<file path="src/rtl/rv_pkg.sv">
// Shared definitions for the instruction/data memory arbiter: FSM states,
// port identifiers and default geometry.
package rv_pkg;

   localparam int unsigned MEM_WORDS_DEF = 1024;
   localparam int unsigned IO_BIT_DEF    = 12;

   typedef enum logic [1:0] {
      IDLE   = 2'd0,
      BUSY_I = 2'd1,
      BUSY_D = 2'd2
   } rv_state_e;

   // Encoding of the last_grant flag.
   localparam logic LAST_I = 1'b0;
   localparam logic LAST_D = 1'b1;

endpackage

</file>
<file path="src/rtl/rv_rr_arb2.sv">
// Two-input round-robin picker: on a tie, the port that did not win last
// time wins. Bit 0 is the instruction port, bit 1 the data port.
module rv_rr_arb2
   import rv_pkg::*;
(
   input  logic [1:0] reqs,
   input  logic       last_grant,
   output logic [1:0] winner
);

   always_comb begin
      winner = 2'b00;
      case (reqs)
         2'b01:   winner = 2'b01;
         2'b10:   winner = 2'b10;
         2'b11:   winner = (last_grant == LAST_D) ? 2'b01 : 2'b10;
         default: winner = 2'b00;
      endcase
   end

endmodule

</file>
<file path="src/rtl/rv_mem_arb.sv">
// Arbitrates an instruction port and a data port onto one single-port RAM
// (1-cycle read latency); data accesses with d_addr[IO_BIT] set hit a 3-bit LED register.
module rv_mem_arb
   import rv_pkg::*;
#(
   parameter int unsigned MEM_WORDS = MEM_WORDS_DEF,
   parameter int unsigned IO_BIT    = IO_BIT_DEF
) (
   input  logic                         clk,
   input  logic                         reset,
   input  logic                         i_req,
   input  logic [31:0]                  i_addr,
   output logic                         i_gnt,
   output logic                         i_rvalid,
   output logic [31:0]                  i_rdata,
   input  logic                         d_req,
   input  logic                         d_we,
   input  logic [31:0]                  d_addr,
   input  logic [31:0]                  d_wdata,
   output logic                         d_gnt,
   output logic                         d_rvalid,
   output logic [31:0]                  d_rdata,
   output logic                         m_en,
   output logic                         m_we,
   output logic [$clog2(MEM_WORDS)-1:0] m_addr,
   output logic [31:0]                  m_wdata,
   input  logic [31:0]                  m_rdata,
   output logic [2:0]                   leds,
   output rv_state_e                    dbg_state
);

   localparam int unsigned AW = $clog2(MEM_WORDS);

   // Handshake: a request is held until its grant, which is asserted
   // combinationally in IDLE; the matching rvalid follows exactly one cycle later.
   rv_state_e   state_q, state_d;
   logic        last_grant_q, last_grant_d;
   logic        io_q, io_d;
   logic [2:0]  leds_q, leds_d;
   logic [31:0] i_rdata_q, i_rdata_d;
   logic [31:0] d_rdata_q, d_rdata_d;
   logic [1:0]  win;
   logic        i_gnt_raw, d_gnt_raw, m_en_raw;
   logic        unused_addr_bits;

   assign unused_addr_bits = ^{i_addr, d_addr, d_wdata};

   rv_rr_arb2 u_rr (
      .reqs       ({d_req, i_req}),
      .last_grant (last_grant_q),
      .winner     (win)
   );

   always_comb begin
      state_d      = state_q;
      last_grant_d = last_grant_q;
      io_d         = io_q;
      leds_d       = leds_q;
      i_gnt_raw    = 1'b0;
      d_gnt_raw    = 1'b0;
      m_en_raw     = 1'b0;
      m_we         = 1'b0;
      m_addr       = '0;
      m_wdata      = '0;
      i_rvalid     = 1'b0;
      d_rvalid     = 1'b0;
      i_rdata_d    = i_rdata_q;
      d_rdata_d    = d_rdata_q;
      case (state_q)
         IDLE: begin
            if (win[0]) begin
               i_gnt_raw    = 1'b1;
               m_en_raw     = 1'b1;
               m_addr       = i_addr[AW+1:2];
               last_grant_d = LAST_I;
               state_d      = BUSY_I;
            end else if (win[1]) begin
               d_gnt_raw    = 1'b1;
               last_grant_d = LAST_D;
               state_d      = BUSY_D;
               io_d         = d_addr[IO_BIT];
               if (d_addr[IO_BIT]) begin
                  if (d_we) leds_d = d_wdata[2:0];
               end else begin
                  m_en_raw = 1'b1;
                  m_we     = d_we;
                  m_addr   = d_addr[AW+1:2];
                  m_wdata  = d_wdata;
               end
            end
         end
         BUSY_I: begin
            i_rvalid  = 1'b1;
            i_rdata_d = m_rdata;
            state_d   = IDLE;
         end
         BUSY_D: begin
            d_rvalid  = 1'b1;
            d_rdata_d = io_q ? {29'b0, leds_q} : m_rdata;
            state_d   = IDLE;
         end
         default: state_d = IDLE;
      endcase
   end

   // Read data is shown live during the response cycle and retained afterwards.
   assign i_rdata   = i_rdata_d;
   assign d_rdata   = d_rdata_d;
   assign i_gnt     = i_gnt_raw & reset;
   assign d_gnt     = d_gnt_raw & reset;
   assign m_en      = m_en_raw & reset;
   assign leds      = leds_q;
   assign dbg_state = state_q;

   always_ff @(posedge clk or negedge reset) begin
      if (!reset) begin
         state_q      <= IDLE;
         last_grant_q <= LAST_D;
         io_q         <= 1'b0;
         leds_q       <= 3'b000;
         i_rdata_q    <= '0;
         d_rdata_q    <= '0;
      end else begin
         state_q      <= state_d;
         last_grant_q <= last_grant_d;
         io_q         <= io_d;
         leds_q       <= leds_d;
         i_rdata_q    <= i_rdata_d;
         d_rdata_q    <= d_rdata_d;
      end
   end

endmodule

</file>
<file path="config.mk">
export PLATFORM = ihp-sg13g2
export DESIGN_NAME = rv_mem_arb
export DESIGN_NICKNAME = d
export VERILOG_FILES = /design/src/rtl/rv_pkg.sv /design/src/rtl/rv_rr_arb2.sv /design/src/rtl/rv_mem_arb.sv
export SDC_FILE = /design/constraint.sdc
export NUM_CORES = 1
export LEC_CHECK = 0
export BUFFER_PORTS_ARGS = -buffer_cell sg13g2_buf_2
export CAP_MARGIN = 20
export CORE_UTILIZATION = 45
export CTS_BUF_LIST = sg13g2_buf_2 sg13g2_buf_4 sg13g2_buf_8
export CTS_CLUSTER_DIAMETER = 30
export CTS_CLUSTER_SIZE = 8
export DETAILED_ROUTE_END_ITERATION = 10
export PLACE_DENSITY = 0.91
export SETUP_SLACK_MARGIN = 0.05
export SYNTH_ARGS = -nofsm -noshare
export SYNTH_HDL_FRONTEND = slang
export SYNTH_SLANG_ARGS = --single-unit
export TNS_END_PERCENT = 10
</file>
<file path="constraint.sdc">
create_clock -name clk -period 1.95 [get_ports clk]
set_clock_uncertainty 0.1 [all_clocks]
set_input_delay 0.0975 -clock clk [delete_from_list [all_inputs] [get_ports clk]]
set_output_delay 0.0975 -clock clk [all_outputs]
set_load 0.01 [all_outputs]
</file>
; ---- After elaboration in Yosys (flattened, before gate mapping)
; Cells that the tools add are included.
[totals]
reg_bits = 71
input_bits = 133
elab_cells = 54
[op_classes]
n_eq_ne = 6
mux = 33
bitwise_logic = 4
n_reduce_logical = 5
[ops]
columns = operator, n
row1 = two-way mux 32 bit, 7
row2 = two-way mux 10 bit, 4
row3 = two-way mux 1 bit, 17
row4 = two-way mux 2 bit, 4
row5 = "== test 2 bit, second input constant", 3
row6 = case mux 2 bit (3 select lines), 1
row7 = AND reduction 5 bit, 1
row8 = "== test 2 x 1 -> 1 bit, second input constant", 2
row9 = AND 1 bit, 3
row10 = "!= test 3 x 1 -> 1 bit, second input constant", 1
row11 = AND reduction 3 bit, 1
row12 = zero test 2 bit, 1
row13 = AND reduction 2 bit, 1
row14 = nonzero test 2 bit, 1
row15 = inverter 1 bit, 1

; ---- Logic depth before layout (Yosys ltp)
; Gate-level depths: netlist of the first run.
[logic_depth]
word_depth = 6
depth_mapped = 5
mapped_depth_nobuf = 3

; ---- Cells and area by module
; From an unflattened synthesis of the first run, not the netlist that was laid out.
[unflattened]
hier_cells = 315
area_unflattened_um2 = 5936.7
[modules_own_cells]
columns = mod, n_inst, cells_each, area_each_um2, seq_area_each_um2
row1 = rv_mem_arb, 1, 311, 5904.1, 3478.2
row2 = rv_rr_arb2, 1, 4, 32.7, 0.0

; ---- Worst setup path after synthesis of the first run
; OpenSTA, ideal clock, no wires.
[synth_timing]
path_type = register to register
start = register state_q[1], in the netlist dbg_state[1]
end = register i_rdata_q[10]
setup_time_ps = 132
arrival_ps = 796
required_ps = 1718
slack_ps = 922
stages_incl_launch_ff = 5
cell_sequence = dfrbpq_1 nand2b_1 buf_1 buf_2 mux2_1
[synth_between]
elab_chain_cells = 2
[synth_lines]
columns = item, line_no
row1 = start: declaration, rv_mem_arb.sv:36  ; rv_state_e state_q, state_d;
row2 = start signal: assignment, rv_mem_arb.sv:124  ; state_q <= state_d;
row3 = == test 2 x 1 -> 1 bit, rv_mem_arb.sv:69  ; case (state_q)
row4 = two-way mux 32 bit, rv_mem_arb.sv:69
row5 = via i_rdata[10], rv_mem_arb.sv:15  ; output logic [31:0] i_rdata,
row6 = end signal: assignment, rv_mem_arb.sv:128  ; i_rdata_q <= i_rdata_d;
row7 = end: declaration, rv_mem_arb.sv:40  ; logic [31:0] i_rdata_q, i_rdata_d;
; The timed path passes the listed nets, and every way through them passes these cells.
; A chain may end at the register's enable or synchronous reset.

; ---- Worst setup path after layout of the first run
[layout_timing]
start = register state_q[1], in the netlist dbg_state[1]
end = output m_addr[6]
[layout_between]
elab_chain_cells = 2
[layout_lines]
columns = item, line_no
row1 = zero test 2 bit, rv_mem_arb.sv:69
row2 = two-way mux 10 bit, rv_mem_arb.sv:69
row3 = end: declaration, rv_mem_arb.sv:25  ; output logic [$clog2(MEM_WORDS)-1:0] m_addr,
; No other way between the ends.

==> results of run 1 <==
-- placed cells by master, fill, tap and decap left out, drive strengths merged, types with 12 or more instances in the layout --
| master | count |
|---|---|
| nand4 | 12 |
| mux2 | 36 |
| dfrbpq | 71 |
| dlygate4sd3 | 39 |
| and2 | 35 |
| buf | 266 |
| nand2 | 34 |
| inv | 25 |
| o21ai | 43 |
| nand2b | 32 |
-- routing by layer --
| layer | share of wire | GRT usage | wire, microns | up-vias |
|---|---|---|---|---|
| Metal4 | 0.026 | 0.00327 | 442 | 2 |
| Metal5 | 0.00071 | 0 | 12 | - |
| Metal3 | 0.42 | 0.150 | 7070 | 92 |
| Metal1 | - | - | - | 1678 |
| Metal2 | 0.56 | 0.264 | 9490 | 1552 |
-- synth_stat cells, drive strengths merged --
library cell  instances
dfrbpq               71
o21ai                43
mux2                 36
and2                 35
nand2                34
nand2b               32
buf                  23
inv                  16
nand4                12
a21oi                 4
nor2b                 3
nor2                  2
a21o                  1
and3                  1
and4                  1
nand3                 1
-- worst max-delay path: stages, from the launching register on --
cell      delay, ns
dfrbpq_1       0.22
nor2_2         0.11
buf_1          0.16
buf_1          0.19
nand4_1        0.18
o21ai_1        0.10
buf_2          0.13
-- cells by family (layout without fill, tap and decap cells) --
group,after synthesis,count (layout),synth area share
flip-flops,71,71,0.583
AND/OR/NAND/NOR,121,121,0.179
multiplexers,36,36,0.109
buffers and inverters,39,330,0.0550
AO/OA/AOI/OAI,48,48,0.0736
-- state kept, by name, indices dropped and copies added, names as in the netlist --
register	count
dbg_state	2
d_rdata_q	32
leds	3
i_rdata_q	32
last_grant_q	1
io_q	1
-- final cells by class --
cell class,count,area (sq um),area share
multi-input combinational,205,2160,0.240
timing repair buffer,288,2830,0.315
clock buffer,17,392,0.0436
inverter,16,87.1,0.00968
clock inverter,9,49.0,0.00545
sequential,71,3480,0.387
-- final timing paths --
path / from / to / slack [ns] / cells past startpoint
worst max-delay path: dbg_state[1] / m_addr[6] / 0.33 / 6
worst min-delay path: d_we / leds[0] / 0.06 / 4
worst max register to register: dbg_state[1] / i_rdata_q[7] / 0.74 / 3
worst min register to register: d_rdata_q[9] / d_rdata_q[9] / 0.19 / 2
max in group asynchronous: reset / d_rdata_q[5] / 0.97 / 4
min in group asynchronous: reset / i_rdata_q[28] / 0.26 / 2
-- power breakdown --
group | switching [mW] | internal, mW | total [mW]
combinational | 1.03 | 0.988 | 2.02
clock | 0.399 | 0.631 | 1.03
sequential | 0.155 | 2.92 | 3.07
total | 1.59 | 4.54 | 6.12
-- stage by stage --
stage	total power, mW	hold WS (ns)	area (sq um)	setup WS (ns)
after CTS	6.14	0.0506	8990	0.311
after global placement	4.96	0.180	7920	0.711
final	6.12	0.0613	8990	0.329
after global routing	6.44	0.0671	8990	0.208
after detailed placement	5.04	0.184	7920	0.673
after floorplan	4.08	0.0945	5970	0.922
==> impl_metrics.yaml, run 1 <==
run_status:
  status: "complete, but fails checks"
  failed_checks: "max-fanout violations"
route:
  num_vias: 3324
  wl_per_cell_microns: 28.1
  drc: 0
  firstDrtPassIters: 4
  drt_iter0_drc: 188
  ant_nets: 0
  wl_microns: 17000
  via_per_inst: 5.49
timing:
  grt_setup_unrepaired: "no"
  hold_viol: 0
  relSlewSlack: 0.880
  timing.final.crit_period_ns: 1.62
  tightest_slew_ns: 0.300
  fmax_mhz: 617
  setup_viol: 0
  drv_slew: 0
  fin_crit_sh: 0.831
  tns_ns: 0
  drv_fanout: 1
floorplan:
  die_w_microns: 150
  core_area_sq_um: 13000
  die_area_sq_um: 22500
  die_h_microns: 150
  rows: 30
  n_tap_cell: 0
  io_pins: 250
  initial_core_util: 0.459
worst_hold_path:
  hold_class: "in -> reg"
placed_design:
  place_inst: 541
  dp_hpwl_microns: 12800
  gp_congestion: 0.640
  port_buffers: 206
global_routing:
  grtUsageTotal: 0.101
  grt_pass1_vias: 3484
  antenna_found_initial: 0
  grt_overflow: 0
  grt_max_degree: 17
  grt_pass1_wl_microns: 25200
layout:
  nFillCells: 571
  fin_util: 0.691
  drive_above_1_share: 0.375
  syn_to_final_growth_pct: 50.8
  nets: 732
  diodes: 0
  fin_cells: 606
clocking:
  clkTransAtPathRegs_ns: 0.03
  cts-root-buf: "buf_4"
  hold_buffers: 39
  clk_latency_ns: 0.33
  cts_tree: "built"
  cts_setup_buffers: 0
  cts_buffers: 17
  clk_path_buf_depth: 2
  cts_resized: 0
  clock_sinks: 71
  htreeDepth: 4
critical_path:
  end_kind: "primary output"
  cp-start-kind: "flop"
  cp.arrival_ns: 1.42
  worstPathRequired_ns: 1.75
  critPathKind: "reg -> out"
  critPathMaxFanout: 8
synthesis:
  synthCells: 315
  yosysWarnings: 1
  yosysTopAreaCell: "dfrbpq_1"
  synth_cell_type_count: 19
  syn_avg_cell_area_sq_um: 18.9
  ys_ff_latch: 71
  synth_area_sq_um: 5970
  syn_nets: 448
  ys_seq_area_frac: 0.583
  synth_top_area_share: 0.583
  yosys-top-cells-area: "dfrbpq_1 58%, mux2_1 11%, o21ai_1 6.5%, and2_1 5.3%, nand2b_1 4.9%"
power_and_ir_drop:
  vdd_drop_max_v: 0.00865
  cellPowerDensity_nw_per_um2: 681
  leakagePower_nw: 337
flow_run:
  maxCapViolations: 0
Power figures use the tool's default switching activity.
==> run 2: changes to the inputs <==
Settings changed: ABC_AREA set to 1, CORE_UTILIZATION 45 to 40, PLACE_DENSITY 0.91 to 0.85.
Clock period 1.95 ns to 1.45 ns, I/O delays scaled along.
==> run 2 against run 1 <==
The flow still finishes with violations (max-fanout violations). Sequential share of layout area shrank 3.8 points. Final area grew 11%. Count of clock-buffer cells in the layout is the same. Routed wire length grew 9.3%. Total power grew 43%. Synthesized area grew 0.40%. Via count grew 3.4%. Register-to-register slack lost 0.63 ns. Critical path type unchanged.
==> impl_metrics.yaml, run 2 <==
global_routing:
  use_metal3: 0.145
  grt_pass1_vias: 3538
  grt_overflow: 0
  antenna_found_initial: 0
  grt_max_degree: 17
  gr-max-usage-layer: "Metal2"
  use_metal4: 0
  grtUsageTotal: 0.0981
  grt_pass1_wl_microns: 26700
  metal2_usage: 0.261
layout:
  fin_util: 0.676
  nets: 783
  diodes: 0
  final_common_cell: "buf_2"
  syn_to_final_growth_pct: 66.5
  layout_common_cells: "215 x buf_2, 69 x dfrbpq_1, 45 x inv_1, 45 x buf_1, 44 x dlygate4sd3_1"
  drive_above_1_share: 0.455
critical_path:
  slowest_delay_ns: 0.22
  cp_cell_sequence: "inv_4, nor2_2, buf_8, buf_2, nand3_1, o21ai_1, buf_2"
  critPathMaxFanout: 6
  crit_slowest_cell: "dfrbpq_2"
  cp-start-kind: "flop"
  end_kind: "primary output"
  critPathKind: "reg -> out"
  cp.arrival_ns: 1.23
  cp_top_family: "buffers and inverters"
  path_buf_inv: 4
  crit_top_cell: "buf_2"
  worstPathRequired_ns: 1.28
route:
  wl_microns: 18600
  wl_per_cell_microns: 28.3
  drc: 0
  num_vias: 3437
  ant_nets: 0
  firstDrtPassIters: 4
  drt_iter0_drc: 137
  via_per_inst: 5.23
timing:
  fin_hold_ws_ns: 0.0478
  timing.final.crit_period_ns: 1.40
  hold_viol: 0
  fin_crit_sh: 0.967
  drv_fanout: 1
  relSlewSlack: 0.908
  tightest_slew_ns: 0.231
  fmax_mhz: 713
  setup_viol: 0
  grt_setup_unrepaired: "yes"
  drv_slew: 0
floorplan:
  die_w_microns: 157
  core_area_sq_um: 14700
  n_tap_cell: 0
  die_h_microns: 157
  io_pins: 250
  initial_core_util: 0.406
  die_area_sq_um: 24800
  rows: 32
clocking:
  clock_sinks: 71
  cts_tree: "built"
  clk_latency_ns: 0.32
  htreeDepth: 4
  clk_path_buf_depth: 2
  cts_buffers: 17
  clkTransAtPathRegs_ns: 0.03
  cts-root-buf: "buf_4"
synthesis:
  synth_cell_type_count: 17
  ys_seq_area_frac: 0.581
  yosys-top-cells-count: "71 x dfrbpq_1, 40 x o21ai_1, 39 x inv_1"
  synthFlopType: "dfrbpq_1"
  syn_avg_cell_area_sq_um: 18.5
  synthCells: 324
  synth_top_area_share: 0.581
  yosysMostFrequentCell: "dfrbpq_1"
  syn_nets: 457
  yosysWarnings: 1
  synth_area_sq_um: 5990
  ys_ff_latch: 71
  yosys-top-cells-area: "dfrbpq_1 58%, mux2_1 9.7%, nor2b_2 6.4%, o21ai_1 6.1%, nand3_1 4.7%"
  yosysTopAreaCell: "dfrbpq_1"
placed_design:
  dp_hpwl_microns: 13700
  port_buffers: 206
  gp_congestion: 0.648
power_and_ir_drop:
  leakagePower_nw: 403
  p_int_mw: 6.43
  vdd_drop_max_v: 0.0106
  power_frac_seq: 0.474
  swShare: 0.264
  cellPowerDensity_nw_per_um2: 875
  power.switching_mw: 2.30
  power_frac_comb: 0.367
  clockPowerShare: 0.159
flow_run:
  maxCapViolations: 0
worst_hold_path:
  hold_class: "in -> reg"
run_status:
  failed_checks: "max-fanout violations"
  status: "complete, but fails checks"
-- run 2: cell types whose count changed in the layout (fill, tap and decap cells not counted), moves of 14 or more --
cell	previous run	this run
and2_1	35	0
buf_8	16	30
nand2b_1	32	1
inv_1	25	45
nor2b_2	0	32
nand3_1	1	31
-- run 2: layout make-up --
type / instances / area [sq um]
fillers: 669 / 4780
repair buffers: 328 / 3690
flip-flops and latches: 71 / 3480
multi-input cells: 193 / 2140
clock buffers: 17 / 392
inverters: 39 / 225
clock inverters: 9 / 49.0
-- run 2: cells by family after synthesis --
kind of cell           after synthesis  share of synthesized area
flip-flops                          71                      0.581
AND/OR/NAND/NOR                    120                      0.195
multiplexers                        32                     0.0969
AO/OA/AOI/OAI                       41                     0.0621
buffers and inverters               60                     0.0654
-- run 2: routing by layer --
metal / share of wire / routed length [microns] / vias up
Metal1: - / - / 1789
Metal2: 0.57 / 10500 / 1590
Metal3: 0.41 / 7660 / 58
Metal4: 0.022 / 417 / 0
Metal5: 0 / 0 / -
-- run 2: through the flow --
stage	setup slack (ns)	setup TNS, ns	area, sq um	total power [mW]	instances
after floorplan	0.330	0	5990	5.40	324
after global placement	0.184	0	8050	6.65	557
after detailed placement	0.108	0	8050	6.77	557
after CTS	0.0252	0	9560	8.50	646
after global routing	-0.0638	-0.932	9970	9.17	657
final	0.0473	0	9970	8.73	657
-- run 2: power by group through the flow --
stage | Combinational (mW) | Clock (mW) | Sequential [mW]
after global routing | 3.47 | 1.51 | 4.19
after floorplan | 1.31 | 0 | 4.09
final | 3.20 | 1.39 | 4.14
after global placement | 2.53 | 0 | 4.11
after detailed placement | 2.61 | 0 | 4.15
after CTS | 2.94 | 1.42 | 4.13
-- run 2: worst paths after layout --
check | slack (ns) | cells past startpoint | to | start
setup reg to reg | 0.11 | 6 | leds[0] | dbg_state[1]
hold / removal | 0.05 | 6 | leds[0] | d_addr[12]
setup / recovery | 0.05 | 7 | d_rdata[6] | dbg_state[1]
hold reg to reg | 0.20 | 2 | d_rdata_q[19] | d_rdata_q[19]
min in group asynchronous | 0.29 | 2 | d_rdata_q[29] | reset
max in group asynchronous | 0.51 | 4 | d_rdata_q[18] | reset
-- run 2: what timing repair did --
| item | in CTS | in global routing |
|---|---|---|
| hold buffers | 44 | 0 |
| gates resized for setup | 44 | 36 |
| setup endpoints to repair | 100 | 101 |
| pin swaps | 5 | 9 |
| setup buffers | 19 | 12 |
| hold endpoints to repair | 71 | 0 |
-- run 2: worst reg2reg max path: cells and delay by family, from the launching register on --
kind                   cells  stage delay (ns)
buffers and inverters      3             0.64
DFF                        1             0.21
and+or+nand+nor            3             0.28
